File: config.mk
export PLATFORM = asap7
export DESIGN_NAME = mult_div_unit
export DESIGN_NICKNAME = d
export VERILOG_FILES = /design/src/rtl/mult_div_unit.sv
export SDC_FILE = /design/constraint.sdc
export NUM_CORES = 1
export LEC_CHECK = 0
export ABC_AREA = 1
export BUFFER_PORTS_ARGS = -buffer_cell BUFx2_ASAP7_75t_R
export CAP_MARGIN = 0
export CORE_MARGIN = 1
export CORE_UTILIZATION = 30
export CORNER = BC
export DETAILED_ROUTE_END_ITERATION = 8
export SYNTH_ARGS = -nofsm -noshare
export SYNTH_HDL_FRONTEND = slang
export SYNTH_SLANG_ARGS = --single-unit
File: constraint.sdc
# times in ps, capacitances in fF
create_clock -name clk -period 615 [get_ports clk]
set_clock_uncertainty 20 [all_clocks]
set_input_delay 92.25 -clock clk [delete_from_list [all_inputs] [get_ports clk]]
set_output_delay 92.25 -clock clk [all_outputs]
set_load 10 [all_outputs]
File: src/rtl/mult_div_unit.sv
// Iterative 32-cycle multiply/divide unit with architectural HI/LO registers.
// Multiply is shift-add on magnitudes; divide is restoring shift-subtract on magnitudes.
// Signs are fixed up in a final cycle.
module mult_div_unit #(
  parameter int unsigned WIDTH = 32
) (
  input  logic             clk,
  input  logic             rst,
  input  logic [WIDTH-1:0] opA,
  input  logic [WIDTH-1:0] opB,
  input  logic [1:0]       op,
  input  logic             start,
  input  logic             hiWe,
  input  logic             loWe,
  input  logic [WIDTH-1:0] wrData,
  output logic [WIDTH-1:0] hi,
  output logic [WIDTH-1:0] lo,
  output logic             busy,
  output logic             done
);

  localparam int unsigned CntW = $clog2(WIDTH);
  localparam logic [CntW-1:0] LastCnt = CntW'(WIDTH - 1);

  typedef enum logic [1:0] {StIdle, StRun, StFin} state_t;

  state_t             state, stateNext;
  logic [CntW-1:0]    count;
  logic               isDiv, negRes, negRem, divZero;
  logic [WIDTH-1:0]   operand;   // multiplicand magnitude or divisor magnitude
  logic [WIDTH-1:0]   origA;     // raw dividend, returned in HI on divide by zero
  logic [2*WIDTH-1:0] acc;       // mult: {partial, multiplier}; div: {remainder, dividend/quotient}
  logic [WIDTH-1:0]   hiReg, loReg;
  logic               doneReg;

  logic               signA, signB;
  logic [WIDTH-1:0]   absA, absB;
  logic [WIDTH:0]     mulSum;
  logic [2*WIDTH-1:0] mulNext;
  logic [WIDTH:0]     remShift, remNew;
  logic               canSub;
  logic [2*WIDTH-1:0] divNext;
  logic [2*WIDTH-1:0] prodFix;
  logic [WIDTH-1:0]   quotFix, remFix;
  logic [WIDTH-1:0]   finHi, finLo;

  assign busy = (state != StIdle);
  assign done = doneReg;
  assign hi   = hiReg;
  assign lo   = loReg;

  // Operand magnitudes; op[0]=0 selects the signed variants. abs(0x80000000) stays 2^31.
  always_comb begin
    signA = ~op[0] & opA[WIDTH-1];
    signB = ~op[0] & opB[WIDTH-1];
    absA  = signA ? (~opA + 1'b1) : opA;
    absB  = signB ? (~opB + 1'b1) : opB;
  end

  // One iteration of shift-add and of restoring shift-subtract.
  always_comb begin
    mulSum   = {1'b0, acc[2*WIDTH-1:WIDTH]} + (acc[0] ? {1'b0, operand} : '0);
    mulNext  = {mulSum, acc[WIDTH-1:1]};
    remShift = {acc[2*WIDTH-1:WIDTH], acc[WIDTH-1]};
    canSub   = (remShift >= {1'b0, operand});
    remNew   = canSub ? (remShift - {1'b0, operand}) : remShift;
    divNext  = {remNew[WIDTH-1:0], acc[WIDTH-2:0], canSub};
  end

  // Sign correction and final result selection.
  always_comb begin
    prodFix = negRes ? (~acc + 1'b1) : acc;
    quotFix = negRes ? (~acc[WIDTH-1:0] + 1'b1) : acc[WIDTH-1:0];
    remFix  = negRem ? (~acc[2*WIDTH-1:WIDTH] + 1'b1) : acc[2*WIDTH-1:WIDTH];
    finHi   = prodFix[2*WIDTH-1:WIDTH];
    finLo   = prodFix[WIDTH-1:0];
    if (isDiv) begin
      if (divZero) begin
        finHi = origA;
        finLo = '1;
      end else begin
        finHi = remFix;
        finLo = quotFix;
      end
    end
  end

  // FSM state register.
  always_ff @(posedge clk) begin
    if (rst) begin
      state <= StIdle;
    end else begin
      state <= stateNext;
    end
  end

  // FSM next-state logic.
  always_comb begin
    stateNext = state;
    case (state)
      StIdle:  if (start) stateNext = StRun;
      StRun:   if (count == LastCnt) stateNext = StFin;
      StFin:   stateNext = StIdle;
      default: stateNext = StIdle;
    endcase
  end

  // Datapath, HI/LO and done pulse.
  always_ff @(posedge clk) begin
    if (rst) begin
      count   <= '0;
      isDiv   <= 1'b0;
      negRes  <= 1'b0;
      negRem  <= 1'b0;
      divZero <= 1'b0;
      operand <= '0;
      origA   <= '0;
      acc     <= '0;
      hiReg   <= '0;
      loReg   <= '0;
      doneReg <= 1'b0;
    end else begin
      doneReg <= 1'b0;
      case (state)
        StIdle: begin
          if (start) begin
            isDiv   <= op[1];
            negRes  <= signA ^ signB;
            negRem  <= signA;
            divZero <= (opB == '0);
            origA   <= opA;
            count   <= '0;
            acc     <= {{WIDTH{1'b0}}, (op[1] ? absA : absB)};
            operand <= op[1] ? absB : absA;
          end else begin
            if (hiWe) hiReg <= wrData;
            if (loWe) loReg <= wrData;
          end
        end
        StRun: begin
          acc   <= isDiv ? divNext : mulNext;
          count <= count + 1'b1;
        end
        StFin: begin
          hiReg   <= finHi;
          loReg   <= finLo;
          doneReg <= 1'b1;
        end
        default: ;
      endcase
    end
  end

endmodule

File: asap7_excerpts/config.mk
# From asap7/config.mk (excerpt)
# The design's config.mk overrides what is set with ?=.
export DONT_USE_CELLS          = *x1p*_ASAP7* *xp*_ASAP7*
export DONT_USE_CELLS          += SDF* ICG*
export IO_PLACER_H             ?= M4
export IO_PLACER_V             ?= M5
export PLACE_DENSITY ?= 0.60
export MIN_ROUTING_LAYER       ?= M2
export MIN_CLK_ROUTING_LAYER   ?= M4
export MAX_ROUTING_LAYER       ?= M7
File: asap7_excerpts/tech.lef
# From asap7/lef/asap7_tech_1x_201209.lef (excerpt)
LAYER M1
  TYPE ROUTING ;
  DIRECTION VERTICAL ;
  PITCH 0.036 ;
  WIDTH 0.018 ;
END M1
LAYER M2
  TYPE ROUTING ;
  DIRECTION HORIZONTAL ;
  WIDTH 0.018 ;
  PITCH 0.045 0.036 ;
END M2
LAYER M3
  TYPE ROUTING ;
  DIRECTION VERTICAL ;
  PITCH 0.036 ;
  WIDTH 0.018 ;
END M3
LAYER M4
  TYPE ROUTING ;
  DIRECTION HORIZONTAL ;
  PITCH 0.048 ;
  WIDTH 0.024 ;
END M4
LAYER M5
  TYPE ROUTING ;
  DIRECTION VERTICAL ;
  PITCH 0.048 ;
  WIDTH 0.024 ;
END M5
LAYER M6
  TYPE ROUTING ;
  DIRECTION HORIZONTAL ;
  PITCH 0.064 ;
  WIDTH 0.032 ;
END M6
LAYER M7
  TYPE ROUTING ;
  DIRECTION VERTICAL ;
  PITCH 0.064 ;
  WIDTH 0.032 ;
  TYPE ROUTING ;
  DIRECTION VERTICAL ;
END M7
# From asap7/lef/asap7sc7p5t_28_R_1x_220121a.lef (excerpt)
SITE asap7sc7p5t
  CLASS CORE ;
  SIZE 0.054 BY 0.270 ;
END asap7sc7p5t
File: asap7_excerpts/setRC.tcl
# From asap7/setRC.tcl (excerpt)
# Resistance in kohm and capacitance in fF, per um of wire. Final timing uses extracted values instead.
set_layer_rc -layer M2 -resistance 4.62311E-02 -capacitance 1.84542E-01
set_layer_rc -layer M3 -resistance 3.63251E-02 -capacitance 1.53955E-01
set_layer_rc -layer M4 -resistance 2.03083E-02 -capacitance 1.89434E-01
set_layer_rc -layer M5 -resistance 1.93005E-02 -capacitance 1.71593E-01
set_layer_rc -layer M6 -resistance 1.18619E-02 -capacitance 1.76146E-01
set_layer_rc -layer M7 -resistance 1.25311E-02 -capacitance 1.47030E-01
set_wire_rc -signal -resistance 3.23151E-02 -capacitance 1.73323E-01
set_wire_rc -clock -resistance 5.13971E-02 -capacitance 1.44549E-01
File: asap7_excerpts/cells.lib
/* An excerpt, not the whole library; the values are those that the flow read. Cells: for some kinds
   of gate, the type with the most total area after synthesis (run 1). Some cells of the worst setup
   path after synthesis (run 1) are included. Delay tables are given for some arcs of that path, cut
   to the rows and columns near its slews and loads. Where several tables fit an arc's edges, the
   slowest sets its delay; tables that set no delay on this path are left out. All files have the
   units and conditions of the first. Other cells, attributes and tables are omitted. */
/* asap7/lib/NLDM/asap7sc7p5t_AO_RVT_FF_nldm_211120.lib.gz */
library (asap7sc7p5t_AO_RVT_FF_nldm_211120) {
  delay_model : table_lookup;
  capacitive_load_unit (1,ff);
  leakage_power_unit : "1pW";
  time_unit : "1ps";
  voltage_unit : "1V";
  input_threshold_pct_fall : 50;
  input_threshold_pct_rise : 50;
  nom_temperature : 0;
  nom_voltage : 0.77;
  output_threshold_pct_fall : 50;
  output_threshold_pct_rise : 50;
  slew_lower_threshold_pct_fall : 10;
  slew_lower_threshold_pct_rise : 10;
  slew_upper_threshold_pct_fall : 90;
  slew_upper_threshold_pct_rise : 90;
  operating_conditions (PVT_0P77V_0C) {
    process : 1;
    temperature : 0;
    voltage : 0.77;
  }
  lu_table_template (delay_template_7x7_x1) {
    variable_1 : input_net_transition;
    variable_2 : total_output_net_capacitance;
  }
  cell (AO21x1_ASAP7_75t_R) {
    area : 0.08748;
    leakage_power () {
      value : 82.0151;
    }
    pin (Y) {
      direction : output;
      function : "(A1 * A2) + (B)";
      timing () {
        related_pin : "A1";
        timing_sense : positive_unate;
        timing_type : combinational;
        cell_fall (delay_template_7x7_x1) {
          index_1 ("10, 20");
          index_2 ("0.72, 1.44, 2.88");
          values ( \
            "15.7496, 17.9323, 21.7202", \
            "18.6259, 20.8265, 24.6215" \
          );
        }
      }
    }
    pin (A1) {
      direction : input;
      capacitance : 0.620008;
    }
    pin (A2) {
      direction : input;
      capacitance : 0.634173;
    }
    pin (B) {
      direction : input;
      capacitance : 0.634463;
    }
  }
}
/* asap7/lib/NLDM/asap7sc7p5t_INVBUF_RVT_FF_nldm_220122.lib.gz */
library (asap7sc7p5t_INVBUF_RVT_FF_nldm_211120) {
  lu_table_template (delay_template_7x7_x1) {
    variable_1 : input_net_transition;
    variable_2 : total_output_net_capacitance;
  }
  cell (BUFx6f_ASAP7_75t_R) {
    area : 0.1458;
    pin (Y) {
      direction : output;
      function : "A";
      timing () {
        related_pin : "A";
        timing_sense : positive_unate;
        timing_type : combinational;
        cell_fall (delay_template_7x7_x1) {
          index_1 ("10, 20");
          index_2 ("2.88, 5.76, 11.52");
          values ( \
            "13.3651, 14.9841, 17.745", \
            "16.4406, 18.0847, 20.795" \
          );
        }
      }
    }
    pin (A) {
      direction : input;
      capacitance : 1.33316;
    }
  }
}
/* asap7/lib/NLDM/asap7sc7p5t_OA_RVT_FF_nldm_211120.lib.gz */
library (asap7sc7p5t_OA_RVT_FF_nldm_211120) {
  lu_table_template (delay_template_7x7_x1) {
    variable_1 : input_net_transition;
    variable_2 : total_output_net_capacitance;
  }
  cell (OA21x2_ASAP7_75t_R) {
    area : 0.10206;
    pin (Y) {
      direction : output;
      function : "(A1 * B) + (A2 * B)";
      timing () {
        related_pin : "A1";
        timing_sense : positive_unate;
        timing_type : combinational;
        cell_fall (delay_template_7x7_x1) {
          index_1 ("5, 10, 20");
          index_2 ("1.44, 2.88, 5.76");
          values ( \
            "16.9888, 19.4744, 23.5925", \
            "18.0556, 20.5361, 24.6566", \
            "20.2547, 22.7275, 26.8179" \
          );
        }
      }
    }
    pin (A1) {
      direction : input;
      capacitance : 0.618357;
    }
    pin (A2) {
      direction : input;
      capacitance : 0.64849;
    }
    pin (B) {
      direction : input;
      capacitance : 0.636321;
    }
  }
  cell (OAI21x1_ASAP7_75t_R) {
    area : 0.11664;
    leakage_power () {
      value : 91.5746;
    }
    pin (Y) {
      direction : output;
      function : "(!A1 * !A2) + (!B)";
    }
    pin (A1) {
      direction : input;
      capacitance : 1.23921;
    }
    pin (A2) {
      direction : input;
      capacitance : 1.07892;
    }
    pin (B) {
      direction : input;
      capacitance : 1.37889;
    }
  }
}
/* asap7/lib/NLDM/asap7sc7p5t_SIMPLE_RVT_FF_nldm_211120.lib.gz */
library (asap7sc7p5t_SIMPLE_RVT_FF_nldm_250407) {
  lu_table_template (delay_template_7x7) {
    variable_1 : input_net_transition;
    variable_2 : total_output_net_capacitance;
  }
  cell (AND2x2_ASAP7_75t_R) {
    area : 0.08748;
    pin (Y) {
      direction : output;
      function : "(A * B)";
      timing () {
        related_pin : "A";
        timing_sense : positive_unate;
        timing_type : combinational;
        cell_rise (delay_template_7x7) {
          index_1 ("10, 20");
          index_2 ("1.44, 2.88");
          values ( \
            "15.6383, 18.1461", \
            "17.3846, 19.9057" \
          );
        }
      }
    }
    pin (A) {
      direction : input;
      capacitance : 0.565527;
    }
    pin (B) {
      direction : input;
      capacitance : 0.577011;
    }
  }
  cell (FAx1_ASAP7_75t_R) {
    area : 0.20412;
    pin (CON) {
      direction : output;
      function : "(!A * !B) + (!A * !CI) + (!B * !CI)";
      timing () {
        related_pin : "B";
        timing_sense : negative_unate;
        timing_type : combinational;
        when : "(!A * CI)";
        cell_rise (delay_template_7x7) {
          index_1 ("5, 10, 20, 40");
          index_2 ("0.72, 1.44, 2.88");
          values ( \
            "14.9759, 18.8182, 26.2972", \
            "16.3148, 20.2073, 27.7432", \
            "19.2649, 23.1567, 30.7468", \
            "24.4961, 29.095, 36.9912" \
          );
        }
      }
    }
    pin (SN) {
      direction : output;
      function : "(A * B * !CI) + (A * !B * CI) + (!A * B * CI) + (!A * !B * !CI)";
    }
    pin (A) {
      direction : input;
      capacitance : 2.04328;
    }
    pin (B) {
      direction : input;
      capacitance : 2.24198;
    }
    pin (CI) {
      direction : input;
      capacitance : 1.65129;
    }
  }
  cell (NAND2x1_ASAP7_75t_R) {
    area : 0.08748;
    cell_leakage_power : 73.0228;
    leakage_power () {
      value : 73.0228;
    }
    pin (Y) {
      direction : output;
      function : "(!A) + (!B)";
    }
    pin (A) {
      direction : input;
      capacitance : 1.07898;
    }
    pin (B) {
      direction : input;
      capacitance : 1.08055;
    }
  }
  cell (NOR2x1_ASAP7_75t_R) {
    area : 0.08748;
    cell_leakage_power : 45.8729;
    leakage_power () {
      value : 45.8729;
    }
    pin (Y) {
      direction : output;
      function : "(!A * !B)";
      timing () {
        related_pin : "B";
        timing_sense : negative_unate;
        timing_type : combinational;
        cell_fall (delay_template_7x7) {
          index_1 ("20, 40, 80");
          index_2 ("1.44, 2.88, 5.76");
          values ( \
            "11.4265, 15.6103, 22.5113", \
            "14.5169, 20.0074, 28.5541", \
            "18.6409, 25.8586, 37.1815" \
          );
        }
      }
    }
    pin (A) {
      direction : input;
      capacitance : 1.08944;
    }
    pin (B) {
      direction : input;
      capacitance : 1.10419;
    }
  }
}
/* asap7/lib/NLDM/asap7sc7p5t_SEQ_RVT_FF_nldm_220123.lib */
library (asap7sc7p5t_SEQ_RVT_FF_nldm_220123) {
  lu_table_template (delay_template_7x7) {
    variable_1 : input_net_transition;
    variable_2 : total_output_net_capacitance;
  }
  cell (DFFHQNx1_ASAP7_75t_R) {
    area : 0.2916;
    leakage_power () {
      value : 150.698;
    }
    pin (QN) {
      direction : output;
      function : "IQN";
      timing () {
        related_pin : "CLK";
        timing_sense : non_unate;
        timing_type : rising_edge;
        cell_fall (delay_template_7x7) {
          index_1 ("5, 10");
          index_2 ("0.72, 1.44");
          values ( \
            "32.221, 35.789", \
            "33.746, 37.3171" \
          );
        }
      }
    }
    pin (CLK) {
      direction : input;
      capacitance : 0.52201;
    }
    pin (D) {
      direction : input;
      capacitance : 0.62135;
    }
    ff (IQN,IQNN) {
      clocked_on : "CLK";
      next_state : "!D";
    }
  }
}
[The excerpt's cells in the synthesized netlist (run 1)]
Cells by type
  DFFHQNx1: count 204, area 59.486 um^2
  AO21x1: count 354, area 30.968 um^2
  OAI21x1: count 239, area 27.877 um^2
  NAND2x1: count 318, area 27.819 um^2
  NOR2x1: count 300, area 26.244 um^2
  OA21x2: count 231, area 23.576 um^2
  AND2x2: count 137, area 11.985 um^2
  BUFx6f: count 13, area 1.895 um^2
  FAx1: count 2, area 0.408 um^2
  types not in the excerpt (35): count 1378, area 131.410 um^2
  all cells: count 3176, area 341.668 um^2

[Slew, load and delay along the worst setup path after synthesis (run 1)]
Ideal clock, no wire load.
Launch
  path kind: register to register
  clock arrival at the launching flip-flop: 0.0 ps
Arcs
  DFFHQNx1: pins CLK -> QN, transitions rise -> fall, input slew 0.0 ps, output load 1.33 fF, cell delay 33.7 ps, output arrival 33.7 ps
  BUFx6f: pins A -> Y, transitions fall -> fall, input slew 16.7 ps, output load 9.41 fF, cell delay 18.8 ps, output arrival 52.5 ps
  BUFx4f: pins A -> Y, transitions fall -> fall, input slew 11.6 ps, output load 8.57 fF, cell delay 19.0 ps, output arrival 71.5 ps
  NOR2x1: pins A -> Y, transitions fall -> rise, input slew 14.0 ps, output load 1.67 fF, cell delay 11.5 ps, output arrival 83.0 ps
  AND2x2: pins A -> Y, transitions rise -> rise, input slew 20.0 ps, output load 2.42 fF, cell delay 19.1 ps, output arrival 102.1 ps
  INVx1: pins A -> Y, transitions rise -> fall, input slew 11.6 ps, output load 2.24 fF, cell delay 10.3 ps, output arrival 112.3 ps
  FAx1: pins B -> CON, transitions fall -> rise, input slew 13.6 ps, output load 1.99 fF, cell delay 24.1 ps, output arrival 136.5 ps
  AOI211x1: pins A1 -> Y, transitions rise -> fall, input slew 41.6 ps, output load 2.53 fF, cell delay 25.5 ps, output arrival 162.0 ps
  NOR2x1: pins B -> Y, transitions fall -> rise, input slew 35.9 ps, output load 5.29 fF, cell delay 27.4 ps, output arrival 189.3 ps
  AOI21x1: pins A2 -> Y, transitions rise -> fall, input slew 38.6 ps, output load 3.94 fF, cell delay 18.4 ps, output arrival 207.7 ps
  NOR2x1: pins B -> Y, transitions fall -> rise, input slew 26.0 ps, output load 2.18 fF, cell delay 15.4 ps, output arrival 223.1 ps
  NOR2x1: pins B -> Y, transitions rise -> fall, input slew 20.3 ps, output load 1.71 fF, cell delay 12.3 ps, output arrival 235.4 ps
  AO21x1: pins A1 -> Y, transitions fall -> fall, input slew 15.9 ps, output load 0.62 fF, cell delay 17.1 ps, output arrival 252.5 ps
  OA21x2: pins A1 -> Y, transitions fall -> fall, input slew 7.1 ps, output load 1.38 fF, cell delay 17.3 ps, output arrival 269.8 ps
  OAI21x1: pins B -> Y, transitions fall -> rise, input slew 8.0 ps, output load 1.38 fF, cell delay 6.4 ps, output arrival 276.2 ps
  OAI21x1: pins B -> Y, transitions rise -> fall, input slew 14.2 ps, output load 0.62 fF, cell delay 8.3 ps, output arrival 284.5 ps
End of the path
  data arrival time: 284.5 ps
  data required time: 583.7 ps
  setup slack: 299.2 ps

==> impl_metrics.json, run 1 <==
{
  "outcome": "complete, no violations",
  "start_util_pct": 30.3,
  "grt_max_degree": 78,
  "viasPerCell": 8.10,
  "die_x_um": 35.7,
  "drtPass1Iterations": 4,
  "synth.most_common_cell": "INVx1",
  "cts_hold_buf": 0,
  "critPathKind": "reg2reg",
  "min_path_type": "reg2reg",
  "worst_r2r_startpoint": "state[0]",
  "slew_violations": 0,
  "setup_viol": 0,
  "finalWirelength_um": 11300,
  "ys_async_sr_fraction_pct": 0,
  "crit_cells": 7,
  "htree_levels": 1,
  "place_congestion": 0.636,
  "die_y_um": 35.7,
  "wl_m4_um": 1380,
  "r2r_cells": 7,
  "layout_min_cycle_time_ps": 453,
  "ioPinCount": 169,
  "fin_crit_sh_pct": 73.6,
  "routedWlPerCell_um": 3.22,
  "cts_tree": "done",
  "cts_resized": 0,
  "rows": 124,
  "yosysSeqAreaShare_pct": 17.4,
  "ir_worst_vdd_v": 0.00239,
  "dp.final_hpwl_um": 9140,
  "r2r_end": "lo[8]",
  "drive_above_1_share_pct": 25.8,
  "fp.dieArea_um2": 1280,
  "post-cts-setup-buffer-count": 0,
  "critPathRequiredTime_ps": 645,
  "finalPower_w": 0.00199,
  "grt-ovfl-total": 0,
  "setup_tns_ps": 0,
  "drc": 0,
  "synth.area.top_cells": "DFFHQNx1 (17%), AO21x1 (9.1%), AOI21x1 (8.7%)",
  "max_slew.worst_pin.slew_ps": 227,
  "worst-path-buf-inv": 3,
  "synth_top_area_share_pct": 17.4,
  "leakage_nw": 233,
  "postSynthAreaPerCell_um2": 0.108,
  "worstPathCellList": "INVx1 -> NOR2x2 -> INVx1 -> AND2x2 -> INVx1 -> OA21x2 -> AOI221x1",
  "crit_arrival_ps": 483,
  "cpPeakStageDelay_ps": 96,
  "grt_pass1_vias": 23900,
  "yosysTopAreaCell": "DFFHQNx1",
  "cp-startpoint": "state[0]",
  "fin_cells": 3512,
  "cp_max_fo": 37,
  "cts_root_buf": "BUFx8",
  "drtIter0Drc": 458,
  "synthCells": 3176,
  "grt_usage_pct": 10.3,
  "core_um2": 1130,
  "cap_violations": 0,
  "crit_top_cell": "INVx1",
  "synth_ff_type": "DFFHQNx1",
  "cp_top_family": "buffers and inverters",
  "netlist_top_cells_count": "INVx1 (427), AO21x1 (354), NAND2x1 (318)",
  "ys_types": 44,
  "slowest_stage": "INVx1",
  "clock_path_buffers": 3,
  "cts.clk_slew.worst_paths_ps": 15,
  "clock.fmax_ghz": 2.21,
  "cp-endpoint": "lo[8]",
  "ys_seq_elements": 204,
  "netlist_area_um2": 342,
  "wl_m2_um": 4340,
  "synth_nets": 3281,
  "clock-sinks": 204,
  "hold_viol": 0,
  "reg2reg_slack_ps": 162,
  "powerDensity_nw_per_um2": 5590,
  "via_count": 28400,
  "critPathCaptureType": "flop",
  "dp_cells": 3486,
  "area_growth_pct": 4.22,
  "clock_latency_ps": 69,
  "start_kind": "flop",
  "drt.antenna.violating_nets": 0,
  "nets": 3297,
  "io_buffers": 168,
  "diodes": 0,
  "maxSlewHeadroom_pct": 29.1,
  "grt_setup_unrepaired": "false",
  "numCtsBuffers": 15,
  "wl_m3_um": 5270,
  "grt_pass1_wl_um": 15800,
  "synth_warnings": 1
}
## state kept, by name, summed over array words and instances, names as in the netlist
name	cells
divZero	1
isDiv	1
lo	32
negRes	1
done	1
count	5
state	2
origA	32
hi	32
negRem	1
operand	32
acc	64
## cell type report
class,count,area [µm²]
inverter,443,19.8
sequential,204,59.5
multi-input combinational,2338,247
timing repair buffer,190,14.3
fill,5492,772
clock buffer,18,4.96
clock inverter,8,1.63
tap,311,9.07
## stage by stage
stage / setup WS (ps) / instance area [µm²] / utilization, % / hold WS (ps)
after floorplan: 299 / 342 / - / 14.3
after global placement: 170 / 350 / 31.0 / 15.3
after detailed placement: 170 / 350 / 31.0 / 15.7
after CTS: 173 / 356 / 31.6 / 14.1
after global routing: 148 / 356 / 31.6 / 17.0
final: 162 / 356 / 31.6 / 15.6
## power by group
part           switching (W)  internal (W)  leakage [nW]  total [W]
Sequential         0.0000635      0.000550          33.2   0.000613
Combinational       0.000547      0.000364           194   0.000911
Clock               0.000227      0.000239          5.74   0.000466
Total               0.000837       0.00115           233    0.00199
## layout by cell type (no fill, tap or decap), types with 3 or more instances in the layout
cell / netlist / layout
XNOR2x2: 46 / 46
INVx2: 11 / 13
AO32x1: 6 / 6
MAJx2: 7 / 7
OA21x2: 231 / 231
BUFx8: 0 / 3
OR3x1: 14 / 14
OR4x1: 8 / 8
AOI22x1: 12 / 12
NOR2x2: 16 / 17
AOI21x1: 255 / 255
AND3x1: 100 / 100
NAND2x1: 318 / 318
AOI211x1: 7 / 7
XOR2x2: 107 / 107
OA211x2: 14 / 14
NAND3x1: 38 / 38
BUFx2: 160 / 168
DFFHQNx1: 204 / 203
NOR3x1: 16 / 16
AO21x1: 354 / 354
NOR2x1: 300 / 299
AO22x1: 19 / 19
INVx3: 1 / 4
BUFx16f: 0 / 12
OAI21x1: 239 / 239
AOI221x1: 25 / 25
OAI22x1: 11 / 11
AND2x2: 137 / 137
NAND2x2: 16 / 16
OR2x2: 14 / 14
BUFx3: 10 / 20
INVx4: 4 / 4
INVx1: 427 / 424
AND4x1: 20 / 20
## worst min path at each step
stage,end,slack (ps),depth (start not counted),start
after floorplan,origA[11],14,1,origA[11]
after global placement,origA[1],15,1,origA[1]
after detailed placement,origA[11],16,1,origA[11]
after CTS,hi[19],14,3,wrData[19]
after global routing,origA[3],17,1,origA[3]
final,origA[1],16,1,origA[1]
## worst register-to-register path, stage by stage, from the launching register on
cell and delay, ps:
DFFHQNx1 47, INVx1 26, NOR2x2 43, INVx1 75, AND2x2 77, INVx1 100
OA21x2 40, AOI221x1 11
## per-layer routing
| layer | GRT usage, % | part of all wire [%] |
|---|---|---|
| M2 | 24.5 | 38 |
| M3 | 20.1 | 47 |
| M4 | 3.61 | 12 |
| M5 | 1.75 | 2.9 |
| M6 | 0 | 0 |
| M7 | 0 | 0 |
## cells by family (layout without fill, tap and decap cells)
| kind of cell | Yosys count | in the layout | share of synthesized area [%] |
|---|---|---|---|
| DFF | 204 | 204 | 17.4 |
| and+or+nand+nor | 1000 | 1000 | 27.4 |
| xor gates and xnor gates | 155 | 155 | 7.28 |
| adders and majority gates | 9 | 9 | 0.388 |
| buffers and inverters | 634 | 659 | 10.4 |
| AOI/OAI and AO/OA | 1174 | 1174 | 37.1 |
Power figures use the tool's default switching activity.
==> inputs of run 2 (changes only) <==
Clock period 615 ps to 380 ps, I/O delays scaled along.
==> run 2 against run 1 <==
  * The flow now finishes with violations (max-slew violations)
  * Sequential share of layout area decreased by 0.47 points
  * Setup slack got worse by 130 ps
  * Total power increased by 64%
  * Sequential power increased by 58%
  * Via count increased by 1.6%
  * Die area unchanged
  * First-iteration DRC count increased by 1.7%
  * Count of clock-buffer cells in the layout increased by 1
  * Clock power increased by 64%
  * Critical path depth increased by 8
  * Non-clock buffer count increased by 125
  * Register-to-register slack got worse by 130 ps
  * Critical path type unchanged
  * Largest power group unchanged
==> impl_metrics.json, run 2 (synthesis gave the netlist of run 1 again) <==
{
  "clock-sinks": 204,
  "wl_m3_um": 5370,
  "pre_cts_ws_ps": 36.4,
  "drtPass1Iterations": 4,
  "cts_root_buf": "BUFx8",
  "fp.dieArea_um2": 1280,
  "final_cell_area_um2": 366,
  "slowest_stage": "DFFHQNx1",
  "finalPower_w": 0.00327,
  "die_y_um": 35.7,
  "hold_viol": 0,
  "rows": 124,
  "fin_crit_sh_pct": 91.7,
  "top_layer": "M6",
  "outcome": "finished with violations",
  "violations": "max-slew violations",
  "worst-path-buf-inv": 2,
  "postPlaceCellArea_um2": 355,
  "finalWirelength_um": 11400,
  "slew_violations": 51,
  "pwr-share-seq_pct": 29.7,
  "powerDensity_nw_per_um2": 8910,
  "critPathRequiredTime_ps": 421,
  "timing.final.ws_setup_ps": 31.5,
  "post-cts-setup-buffer-count": 0,
  "max_slew.worst_pin.slew_ps": 424,
  "grt_pass1_wl_um": 16000,
  "critPathKind": "reg2reg",
  "leakage_nw": 243,
  "clockPowerShare_pct": 23.4,
  "fillCellCount": 5457,
  "critPathCaptureType": "flop",
  "clock_latency_ps": 68,
  "cpPeakStageDelay_ps": 68,
  "maxSlewHeadroom_pct": -32.6,
  "dp.final_hpwl_um": 9270,
  "min_path_type": "in2reg",
  "power.switching_w": 0.00135,
  "crit_arrival_ps": 390,
  "layout_commonest_cell": "INVx1",
  "grt_setup_unrepaired": "false",
  "start_util_pct": 30.3,
  "grt_usage_pct": 10.4,
  "switching_share_pct": 41.2,
  "htree_levels": 1,
  "routedWlPerCell_um": 3.12,
  "largest_register": "acc",
  "start_kind": "flop",
  "clock.fmax_ghz": 2.87,
  "io_buffers": 168,
  "drive_above_1_share_pct": 28.6,
  "viasPerCell": 7.94,
  "place_congestion": 0.647,
  "p_comb_share_pct": 46.9,
  "cts_tree": "done",
  "grt_pass1_vias": 24700,
  "largest_register_ffs": 64,
  "die_x_um": 35.7,
  "ioPinCount": 169,
  "cap_violations": 0,
  "grt_max_degree": 104,
  "diodes": 0,
  "drc": 0,
  "worstPathCellList": "INVx4 -> NOR2x2 -> NOR2x2 -> NAND2x1 -> NOR2x1 -> NAND2x1 -> NOR2x1 -> AND3x1 -> NOR2x1 -> NAND2x2 -> INVx4 -> NAND2x1 -> NOR2x1 -> OAI21x1 -> OAI21x1",
  "layout_min_cycle_time_ps": 348,
  "crit_top_cell": "NOR2x1",
  "wl_m4_um": 1270,
  "via_count": 28900,
  "cp_top_family": "simple AND/OR/NAND/NOR gates",
  "wl_m2_um": 4380,
  "cp_max_fo": 15,
  "area_growth_pct": 7.24,
  "setup_viol": 0,
  "final_cell_mix": "INVx1 (424), AO21x1 (354), NAND2x1 (318)",
  "cts_resized": 0,
  "nets": 3421,
  "setup_tns_ps": 0,
  "ir_worst_vdd_v": 0.00387,
  "numCtsBuffers": 14,
  "clock_path_buffers": 3,
  "drt.antenna.violating_nets": 0,
  "core_um2": 1130,
  "cts.clk_slew.worst_paths_ps": 21,
  "drtIter0Drc": 466,
  "p_int_w": 0.00192,
  "grt-ovfl-total": 0
}
-- run 2: changes by cell type in the layout (fill, tap and decap cells not counted), sizes merged --
cell	before	now
INV	448	445
BUF	208	334
-- run 2: timing repair --
| action | 4_1_cts | 5_1_grt |
|---|---|---|
| setup endpoints to repair | 0 | 0 |
| hold buffers | 66 | 2 |
| hold endpoints to repair | 84 | 2 |
-- run 2: per-stage QoR --
stage,instances,hold WS [ps],util [%]
2_1_floorplan,3176,14.3,-
3_3_place_gp,3543,15.5,31.5
3_5_place_dp,3543,15.5,31.5
4_1_cts,3633,0.114,32.5
5_1_grt,3635,0.233,32.5
6_report,3635,1.77,32.5
-- run 2: cell type report --
class | instances | area (µm²) | area share [%]
repair buffers | 315 | 24.6 | 6.71
well taps | 311 | 9.07 | 2.48
clock inverters | 5 | 1.20 | 0.326
multi-input cells | 2338 | 247 | 67.4
inverters | 443 | 19.8 | 5.40
clock buffers | 19 | 5.39 | 1.47
flip-flops and latches | 204 | 59.5 | 16.2
-- run 2: path summary, 6_finish.rpt --
path	from	to	depth (start not counted)	slack, ps
worst min register to register	origA[21]	origA[21]	1	16
worst min-delay path	opA[28]	origA[28]	3	2
worst max-delay path	acc[51]	acc[37]	15	32
worst max register to register	acc[51]	acc[37]	15	32
-- run 2: worst register-to-register path: cells and delay by family, from the launching register on --
kind,cells,stage delay [ps]
and+or+nand+nor,11,187
DFF,1,68
buffers and inverters,2,47
AOI/OAI and AO/OA,2,22
-- run 2: power groups by stage --
stage               combinational [W]  clock (W)  sequential, W
global placement              0.00149          0       0.000994
floorplan                     0.00131          0       0.000958
global route                  0.00157   0.000787       0.000972
CTS                           0.00151   0.000763       0.000970
finish                        0.00153   0.000763       0.000970
detailed placement            0.00149          0       0.000994
-- run 2: per-layer routing --
| metal | global-route usage [%] | up-vias |
|---|---|---|
| M6 | 0 | 0 |
| M3 | 20.8 | 1918 |
| M5 | 1.74 | 4 |
| M7 | 0 | - |
| M2 | 24.5 | 16000 |
| M4 | 3.29 | 205 |
| M1 | - | 10700 |
==> inputs of run 3 (changes only) <==
Settings changed: BUFFER_PORTS_ARGS -buffer_cell BUFx2_ASAP7_75t_R to -buffer_cell BUFx3_ASAP7_75t_R.
==> run 3 against run 2 <==
  * The flow now finishes without violations
  * Setup slack got worse by 4.6 ps
  * Wire length increased by 0.80%
  * Largest power group unchanged
  * Sequential power about the same
  * Critical path depth decreased by 1
  * Non-clock buffer count increased by 11
  * Die area unchanged
  * Cell count increased by 0.30%
  * Count of clock-buffer cells in the layout increased by 2
  * Critical endpoint is now acc[42]
  * Clock power decreased by 5.5%
==> impl_metrics.json, run 3 (synthesis gave the netlist of run 1 again) <==
{
  "cpPeakStageDelay_ps": 56,
  "crit_top_cell": "NOR2x1",
  "min_path_type": "in2reg",
  "htree_levels": 1,
  "area_growth_pct": 7.96,
  "fin_crit_sh_pct": 92.9,
  "io_buffers": 168,
  "worst-path-buf-inv": 2,
  "drtIter0Drc": 519,
  "viasPerCell": 7.96,
  "finalWirelength_um": 11400,
  "setup_tns_ps": 0,
  "clock-sinks": 204,
  "start_util_pct": 30.3,
  "die_x_um": 35.7,
  "cp_max_fo": 20,
  "slew_violations": 0,
  "via_count": 29000,
  "drive_above_1_share_pct": 28.8,
  "clock_path_buffers": 3,
  "core_um2": 1130,
  "grt_usage_pct": 10.4,
  "start_kind": "flop",
  "grt_max_degree": 106,
  "largest_register": "acc",
  "max_slew.worst_pin.slew_ps": 279,
  "grt_pass1_vias": 24800,
  "diodes": 0,
  "drt.antenna.violating_nets": 0,
  "grt-ovfl-total": 0,
  "layout_commonest_cell": "INVx1",
  "cts.clk_slew.worst_paths_ps": 15,
  "cts_hold_buf": 80,
  "pwr-share-seq_pct": 30.0,
  "clock_latency_ps": 67,
  "leakage_nw": 248,
  "ir_worst_vdd_v": 0.00418,
  "maxSlewHeadroom_pct": 13.0,
  "layout_min_cycle_time_ps": 353,
  "rows": 124,
  "hold_viol": 0,
  "p_int_w": 0.00191,
  "nets": 3432,
  "timing.final.ws_setup_ps": 26.9,
  "drtPass1Iterations": 4,
  "numCtsBuffers": 14,
  "cp_top_family": "simple AND/OR/NAND/NOR gates",
  "fp.dieArea_um2": 1280,
  "outcome": "complete, no violations",
  "powerDensity_nw_per_um2": 8790,
  "finalPower_w": 0.00324,
  "die_y_um": 35.7,
  "largest_register_ffs": 64,
  "slowest_stage": "DFFHQNx1",
  "setup_viol": 0,
  "post-cts-setup-buffer-count": 0,
  "grt_setup_unrepaired": "false",
  "drc": 0,
  "cts_root_buf": "BUFx8",
  "critPathRequiredTime_ps": 410,
  "utilization_pct": 32.7,
  "p_comb_share_pct": 47.7,
  "ioPinCount": 169,
  "routedWlPerCell_um": 3.14,
  "critPathCaptureType": "flop",
  "switching_share_pct": 41.2,
  "final_cell_mix": "INVx1 (425), AO21x1 (354), NAND2x1 (318)",
  "crit_arrival_ps": 383,
  "place_congestion": 0.632,
  "power.switching_w": 0.00133,
  "clock.fmax_ghz": 2.83,
  "critPathKind": "reg2reg",
  "pre_cts_ws_ps": 32.2,
  "dp.final_hpwl_um": 9280,
  "final_cell_area_um2": 369,
  "cts_resized": 0,
  "grt_pass1_wl_um": 16100,
  "clockPowerShare_pct": 22.3,
  "postPlaceCellArea_um2": 357,
  "cts_tree": "done",
  "cap_violations": 0,
  "worstPathCellList": "INVx1 -> NOR2x1 -> NOR2x2 -> NAND2x2 -> NOR2x1 -> NAND2x1 -> NOR2x1 -> AND3x1 -> NOR2x1 -> NAND2x2 -> INVx4 -> NAND2x1 -> NOR2x1 -> OAI22x1"
}
-- run 3: cell count changes in the layout (fill, tap and decap cells not counted), sizes merged --
cell     change
BUF         +13
CKINVDC      -2
-- run 3: cell type report --
type	instances	area (µm²)
timing repair buffer	326	27.9
clock buffer	21	5.22
inverter	443	19.8
tap	311	9.07
sequential	204	59.5
clock inverter	3	0.496
fill	5493	759
multi-input combinational	2338	247
-- run 3: final timing paths --
| path | startpoint | slack, ps | end | cells after the start |
|---|---|---|---|---|
| setup reg to reg | operand[14] | 27 | acc[42] | 14 |
| hold / removal | opB[0] | 4 | operand[0] | 3 |
| hold reg to reg | origA[14] | 17 | origA[14] | 1 |
| setup / recovery | operand[14] | 27 | acc[42] | 14 |
-- run 3: power groups by stage --
| stage | Clock, W | Combinational [W] | Sequential (W) |
|---|---|---|---|
| 3_3_place_gp | 0 | 0.00150 | 0.000996 |
| 3_5_place_dp | 0 | 0.00151 | 0.000996 |
| 4_1_cts | 0.000723 | 0.00153 | 0.000972 |
| 6_report | 0.000721 | 0.00155 | 0.000973 |
| 2_1_floorplan | 0 | 0.00131 | 0.000958 |
| 5_1_grt | 0.000746 | 0.00159 | 0.000975 |
-- run 3: per-stage QoR --
step	instances	hold slack [ps]
finish	3646	4.08
global placement	3542	15.4
floorplan	3176	14.3
global route	3646	2.22
detailed placement	3542	16.0
CTS	3646	0.169
-- run 3: metal layers --
| metal | share of wire [%] | up-vias | routed length, µm | GRT usage, % |
|---|---|---|---|---|
| M1 | - | 10700 | - | - |
| M5 | 2.8 | 2 | 319 | 1.79 |
| M4 | 11 | 194 | 1310 | 3.20 |
| M2 | 39 | 16200 | 4450 | 25.1 |
| M3 | 47 | 1941 | 5360 | 20.6 |
| M7 | 0 | - | 0 | 0 |
| M6 | 0.026 | 0 | 3 | 0 |
-- run 3: worst register-to-register path: cells and delay by family (launching register included) --
family / cells / stage delay, ps
buf+inv: 2 / 51
compound gates: 1 / 12
simple gates: 11 / 200
flops: 1 / 56
